File: config.mk
export PLATFORM = asap7
export DESIGN_NAME = apb_reg_bridge
export DESIGN_NICKNAME = d
export VERILOG_FILES = /design/src/rtl/apb_reg_pkg.sv /design/src/rtl/apb_reg_addr_dec.sv /design/src/rtl/apb_reg_bridge.sv
export SDC_FILE = /design/constraint.sdc
export NUM_CORES = 1
export LEC_CHECK = 0
export ABC_AREA = 1
export BUFFER_PORTS_ARGS = -buffer_cell BUFx2_ASAP7_75t_R
export CORE_MARGIN = 1.2
export CORE_UTILIZATION = 47
export CORNER = BC
export DETAILED_ROUTE_END_ITERATION = 7
export PLACE_DENSITY = 0.78
export SLEW_MARGIN = 20
export SYNTH_ARGS = -nofsm -noshare
export SYNTH_HDL_FRONTEND = slang
export SYNTH_SLANG_ARGS = --single-unit
File: constraint.sdc
# times in ps, capacitances in fF
create_clock -name clk -period 150 [get_ports clk]
set_input_delay 22.5 -clock clk [delete_from_list [all_inputs] [get_ports clk]]
set_output_delay 22.5 -clock clk [all_outputs]
set_load 2 [all_outputs]
File: src/rtl/apb_reg_pkg.sv
// apb_reg_pkg: address map, read-only flags and FSM encoding for the APB register bridge
package apb_reg_pkg;

   localparam logic [3:0] ADDR_DATA0    = 4'h0;
   localparam logic [3:0] ADDR_DATA0_SR = 4'h4;
   localparam logic [3:0] ADDR_DATA1    = 4'h8;
   localparam logic [3:0] ADDR_DATA1_SR = 4'hC;

   // Bit n set means the register at word index n (addr[3:2]) is read-only.
   localparam logic [3:0] RO_MAP = 4'b1010;

   typedef enum logic [1:0] {
      IDLE   = 2'd0,
      ACCESS = 2'd1,
      RESP   = 2'd2
   } state_e;

   function automatic logic is_ro(input logic [1:0] idx);
      return RO_MAP[idx];
   endfunction

endpackage

File: src/rtl/apb_reg_addr_dec.sv
// apb_reg_addr_dec: flags unmapped, misaligned or read-only-write accesses
// Ports:
//   addr_i  - latched register-side address
//   write_i - latched direction, 1 = write
//   err_o   - 1 when the access must be refused
module apb_reg_addr_dec
   import apb_reg_pkg::*;
#(
   parameter int AW = 10
) (
   input  logic [AW-1:0] addr_i,
   input  logic          write_i,
   output logic          err_o
);

   logic hit;

   assign hit = (addr_i == AW'(ADDR_DATA0))    || (addr_i == AW'(ADDR_DATA0_SR)) ||
                (addr_i == AW'(ADDR_DATA1))    || (addr_i == AW'(ADDR_DATA1_SR));

   // Misaligned addresses never match the map, so one hit test covers both cases.
   assign err_o = !hit || (write_i && is_ro(addr_i[3:2]));

endmodule

File: src/rtl/apb_reg_bridge.sv
// apb_reg_bridge: APB slave to single-cycle register strobe bridge with fixed 3-cycle latency
// Ports:
//   clk, rst_n            - clock, asynchronous active-low reset
//   psel/penable/pwrite   - APB control
//   paddr/pwdata          - APB address and write data
//   pready/prdata/pslverr - APB response (prdata registered)
//   wr_en/rd_en           - one-cycle register-side strobes
//   addr/wdata            - latched register-side address and write data
//   rdata                 - combinational register-side read data
// Build option: APB_REG_BRIDGE_PSLVERR_EN enables address decoding and pslverr.
module apb_reg_bridge
   import apb_reg_pkg::*;
#(
   parameter int DW = 32,
   parameter int AW = 10
) (
   input  logic          clk,
   input  logic          rst_n,
   input  logic          psel,
   input  logic          penable,
   input  logic          pwrite,
   input  logic [AW-1:0] paddr,
   input  logic [DW-1:0] pwdata,
   output logic          pready,
   output logic [DW-1:0] prdata,
   output logic          pslverr,
   output logic          wr_en,
   output logic          rd_en,
   output logic [AW-1:0] addr,
   output logic [DW-1:0] wdata,
   input  logic [DW-1:0] rdata
);

   state_e        state_q, state_d;
   logic          write_q, write_d;
   logic [AW-1:0] addr_q, addr_d;
   logic [DW-1:0] wdata_q, wdata_d;
   logic [DW-1:0] prdata_q, prdata_d;
   logic          err;

`ifdef APB_REG_BRIDGE_PSLVERR_EN
   apb_reg_addr_dec #(.AW(AW)) u_dec (
      .addr_i  (addr_q),
      .write_i (write_q),
      .err_o   (err)
   );
`else
   assign err = 1'b0;
`endif

   always_ff @(posedge clk or negedge rst_n) begin
      if (!rst_n) begin
         state_q  <= IDLE;
         write_q  <= 1'b0;
         addr_q   <= '0;
         wdata_q  <= '0;
         prdata_q <= '0;
      end else begin
         state_q  <= state_d;
         write_q  <= write_d;
         addr_q   <= addr_d;
         wdata_q  <= wdata_d;
         prdata_q <= prdata_d;
      end
   end

   // Only the setup phase is captured; psel=1 with penable=1 in IDLE is ignored.
   always_comb begin
      state_d  = state_q;
      write_d  = write_q;
      addr_d   = addr_q;
      wdata_d  = wdata_q;
      prdata_d = prdata_q;
      case (state_q)
         IDLE: begin
            if (psel && !penable) begin
               state_d = ACCESS;
               write_d = pwrite;
               addr_d  = paddr;
               wdata_d = pwdata;
            end
         end
         ACCESS: begin
            state_d  = RESP;
            prdata_d = (write_q || err) ? '0 : rdata;
         end
         RESP:    state_d = IDLE;
         default: state_d = IDLE;
      endcase
   end

   assign wr_en   = (state_q == ACCESS) && write_q && !err;
   assign rd_en   = (state_q == ACCESS) && !write_q && !err;
   assign pready  = (state_q == RESP);
   assign pslverr = pready && err;
   assign prdata  = prdata_q;
   assign addr    = addr_q;
   assign wdata   = wdata_q;

endmodule

* Word-level counts from Yosys, hierarchy flattened
Index checks and enable logic that the tools add are counted.
Storage, ports and cells: register bits after elaboration 77, bits in latches 0, bits in writable memories 0, ROM bits 0, input bits 79, logic and storage cells 18, memories kept 0
Operators by class: add/sub/neg operators 0, $mul 0, divide/modulo/power cells 0, $lt $le $gt $ge 0, equal/unequal tests 3, shift-type cells 0, mux-type cells 3, bitwise operators 0, reduce and logical (&&, ||, !) cells 7
Operators with widths (number):
- 32-bit 2-to-1 mux | 1
- 2-bit case mux with 2 select lines | 1
- 1-bit logical AND | 3
- 2-bit by 1-bit equality test with 1-bit output (second input constant) | 1
- 2-bit equality test (second input constant) | 1
- 1-bit zero test | 2
- 2-bit zero test | 1
- 2-bit 2-to-1 mux | 1
- 2-bit != test (second input constant) | 1
- 2-bit AND reduction | 1

* Depth between registers and ports, before layout
depth after elaboration 4, depth in mapped cells 6, depth with buffers taken out 4

* Least setup slack after synthesis
OpenSTA, ideal clock, no wires.
kind register to register, start register state_q[1], end register addr_q[2], in the netlist addr[2], library setup time 15.0 ps, data arrival time 134.2 ps, required time 135.0 ps, path slack 0.8 ps, cell stages (with the launch flop) 6, period minus slack after synthesis 149.2 ps, cells stage by stage DFFASRHQNx1 > BUFx6f > NAND2x2 > BUFx3 > NOR3x1 > NOR2x1
Between the ends: cells in the longest elaborated chain, start to end 2
RTL lines:
- start, declared | RTL line apb_reg_bridge.sv:34 | state_e state_q, state_d;
- start signal, assigned | RTL line apb_reg_bridge.sv:59 | state_q <= state_d;
- 2-bit zero test | RTL line apb_reg_bridge.sv:74 | case (state_q)
- 2-bit AND reduction (no line)
- end signal, assigned | RTL line apb_reg_bridge.sv:61 | addr_q <= addr_d;
- end, declared | RTL line apb_reg_bridge.sv:36 | logic [AW-1:0] addr_q, addr_d;
Every way passes these cells. A chain may end at the register's enable or synchronous reset.

* Final worst setup path
start register state_q[1], end output wr_en
Between the ends: cells in the longest elaborated chain, start to end 2
RTL lines:
- 2-bit by 1-bit equality test with 1-bit output | RTL line apb_reg_bridge.sv:92 | assign wr_en = (state_q == ACCESS) && write_q && !err;
- 1-bit logical AND | RTL line apb_reg_bridge.sv:92
- end, declared | RTL line apb_reg_bridge.sv:27 | output logic wr_en,
Every way passes these cells.

==> results.toml <==
[worst_setup_path]
arrival_ps = 159
cp_max_fo = 3
cp_slowest_stage_delay_ps = 45
path_common_cell = "BUFx3"
crit_chain = "BUFx3 > BUFx12f > AND3x1 > BUFx3"
cp-end-kind = "output pin"
critPathKind = "reg -> out"
worstPathRequired_ps = 128
crit_slowest_cell = "DFFASRHQNx1"
cp-start-kind = "register"

[sta]
setup_violations = 47
final_hold_viol_count = 0
final_max_slew_viol_count = 0
max_slew.worst_pin.slew_ps = 76.4
post-route-min-period_ps = 181
fin_crit_sh_pct = 121
finalWorstSetupSlack_ps = -31.3
fmax_mhz = 5510
rsz0062_at_grt = "true"
clock_skew_ps = 2.82
slew_headroom_pct = 76.1
whs_ps = 1.91

[synth]
ys_seq_elements = 77
yosys.area.top_type_share_pct = 48.9
seq_area_frac_synth_pct = 48.9
synth_cells = 420
synth_cell_types = 16
synth_common_cells = "INVx1, DFFASRHQNx1, NOR2x1"
yosys.area.top_type = "DFFASRHQNx1"
synth.avg_cell_area_um2 = 0.142
synth_top_flop_cell = "DFFASRHQNx1"
netlist_top_cells_area = "DFFASRHQNx1, NOR3x1, AOI21x1"
synthArstFlopShare_pct = 100
post-synth-top-count-cell = "INVx1"
syn_area_um2 = 59.7
synth_warnings = 1

[layout]
fin_cells = 888
antenna_cells = 0
n_fill_cell = 509
syn_to_final_growth_pct = 64.1
drive_above_1_share_pct = 47.4
nets = 880

[placement]
io_buffers = 155
place.gp.congestion = 0.538
place_inst = 731
dp_hpwl_mm = 1.04

[global_routing]
grt_pass1_vias = 5244
grt_use_total_pct = 10.9
grt_pass1_wl_mm = 2.57
grt_max_degree = 23
global_route.overflow_total = 0

[routing]
drtIter0Drc = 61
wl_mm = 1.70
drt_first_pass_iters = 4
drc = 0
wl_per_cell_um = 1.92
final_antenna_net_count = 0
vias = 5212
routed_via_density = 5.87

[die]
start_util_pct = 48.3
fp.dieW_um = 13.7
coreArea_um2 = 124
rows = 41
fp.dieH_um = 13.7
dieArea_um2 = 187
ioPinCount = 157

[hold_path]
hold_path.class = "in -> reg"

[job]
cap_violations = 0

[pwr]
design_power_total_w = 0.00266
ir_drop_uv = 15300
power_leakage_nw = 46.4
powerDensity_mw_per_mm2 = 27200

[cts]
clock_latency_ps = 47
numCtsBuffers = 9
clkTransAtPathRegs_ps = 18
clkSinkCount = 77
ctsRootBufferMaster = "BUFx4"
htreeDepth = 3
cts_tree = "built"
clock_path_buffers = 2

[run_status]
failed_checks = "negative setup slack"
status = "finished, violations left"
## placed cells by master, fill, tap and decap left out, drive strengths merged
master	n
TIEHI	77
BUF	335
AO21	32
AOI21	43
TIELO	1
AND3	1
NOR2	47
INV	115
OAI21	32
NAND2	3
DFFASRHQN	77
NOR3	43
## kinds of logic after synthesis
| kind of cell | synth area share [%] |
|---|---|
| other cells | 0.147 |
| simple gates | 19.1 |
| compound gates | 19.3 |
| flops | 48.9 |
| buf+inv | 12.5 |
## where the power goes
part / switching, W / internal (W) / total (W)
clock network: 0.000270 / 0.000307 / 0.000577
logic: 0.000625 / 0.000514 / 0.00114
registers: 0.0000724 / 0.000872 / 0.000944
## stage by stage
stage               setup WS, ps  TNS (ps)  util, %  instance area (µm²)
floorplan                  0.787         0        -                 63.0
global placement            1.62         0     62.5                 77.3
detailed placement         0.354         0     62.5                 77.3
CTS                        -35.2      -599     76.4                 94.6
global route               -37.5     -1152     79.2                 98.0
finish                     -31.3      -967     79.2                 98.0
## area by class of cell
cell class              instances  area [µm²]  share of cell area, %
flip-flops and latches         77        29.2                   29.8
tie cells                      78        3.41                   3.48
well taps                      82        2.39                   2.44
multi-input cells             201        28.2                   28.8
clock buffers                  14        1.81                   1.85
repair buffers                321        27.8                   28.3
clock inverters                 2       0.146                  0.149
inverters                     113        5.07                   5.18
## critical path: cells and delay by family, from the launching register on
family	cells	cell delay, ps
buf+inv	3	46
flops	1	45
simple gates	1	19
## state kept, by name, indices dropped and copies added, names as in the netlist
signal and count:
write_q 1, addr 10, wdata 32, prdata 32, state_q 2
## metal layers
layer | wire [µm] | vias to the layer above | GRT usage [%]
M7 | 0 | - | 0
M3 | 881 | 399 | 23.4
M1 | - | 1921 | -
M4 | 213 | 82 | 4.20
M5 | 77 | 0 | 3.63
M2 | 529 | 2810 | 22.2
M6 | 0 | 0 | 0
## worst paths after layout
check                      slack (ps)  depth (start not counted)  startpoint    endpoint
max in group asynchronous         121                          3       rst_n     addr[7]
max reg2reg                       -26                          7  state_q[1]   wdata[12]
min reg2reg                        47                          2  prdata[18]  prdata[18]
min in group asynchronous           3                          3       rst_n  prdata[19]
max                               -31                          4  state_q[1]       wr_en
min                                 2                          4  pwdata[27]   wdata[27]
## timing repair
action                                  4_1_cts  5_1_grt
resized for setup                            68       33
setup buffers                                14        3
hold buffers                                113        2
pin swaps                                    31       16
cloned                                        9        1
endpoints found under the setup margin       49       79
hold endpoints to repair                     90        2
Note: power is estimated with default switching activity, not from simulation.
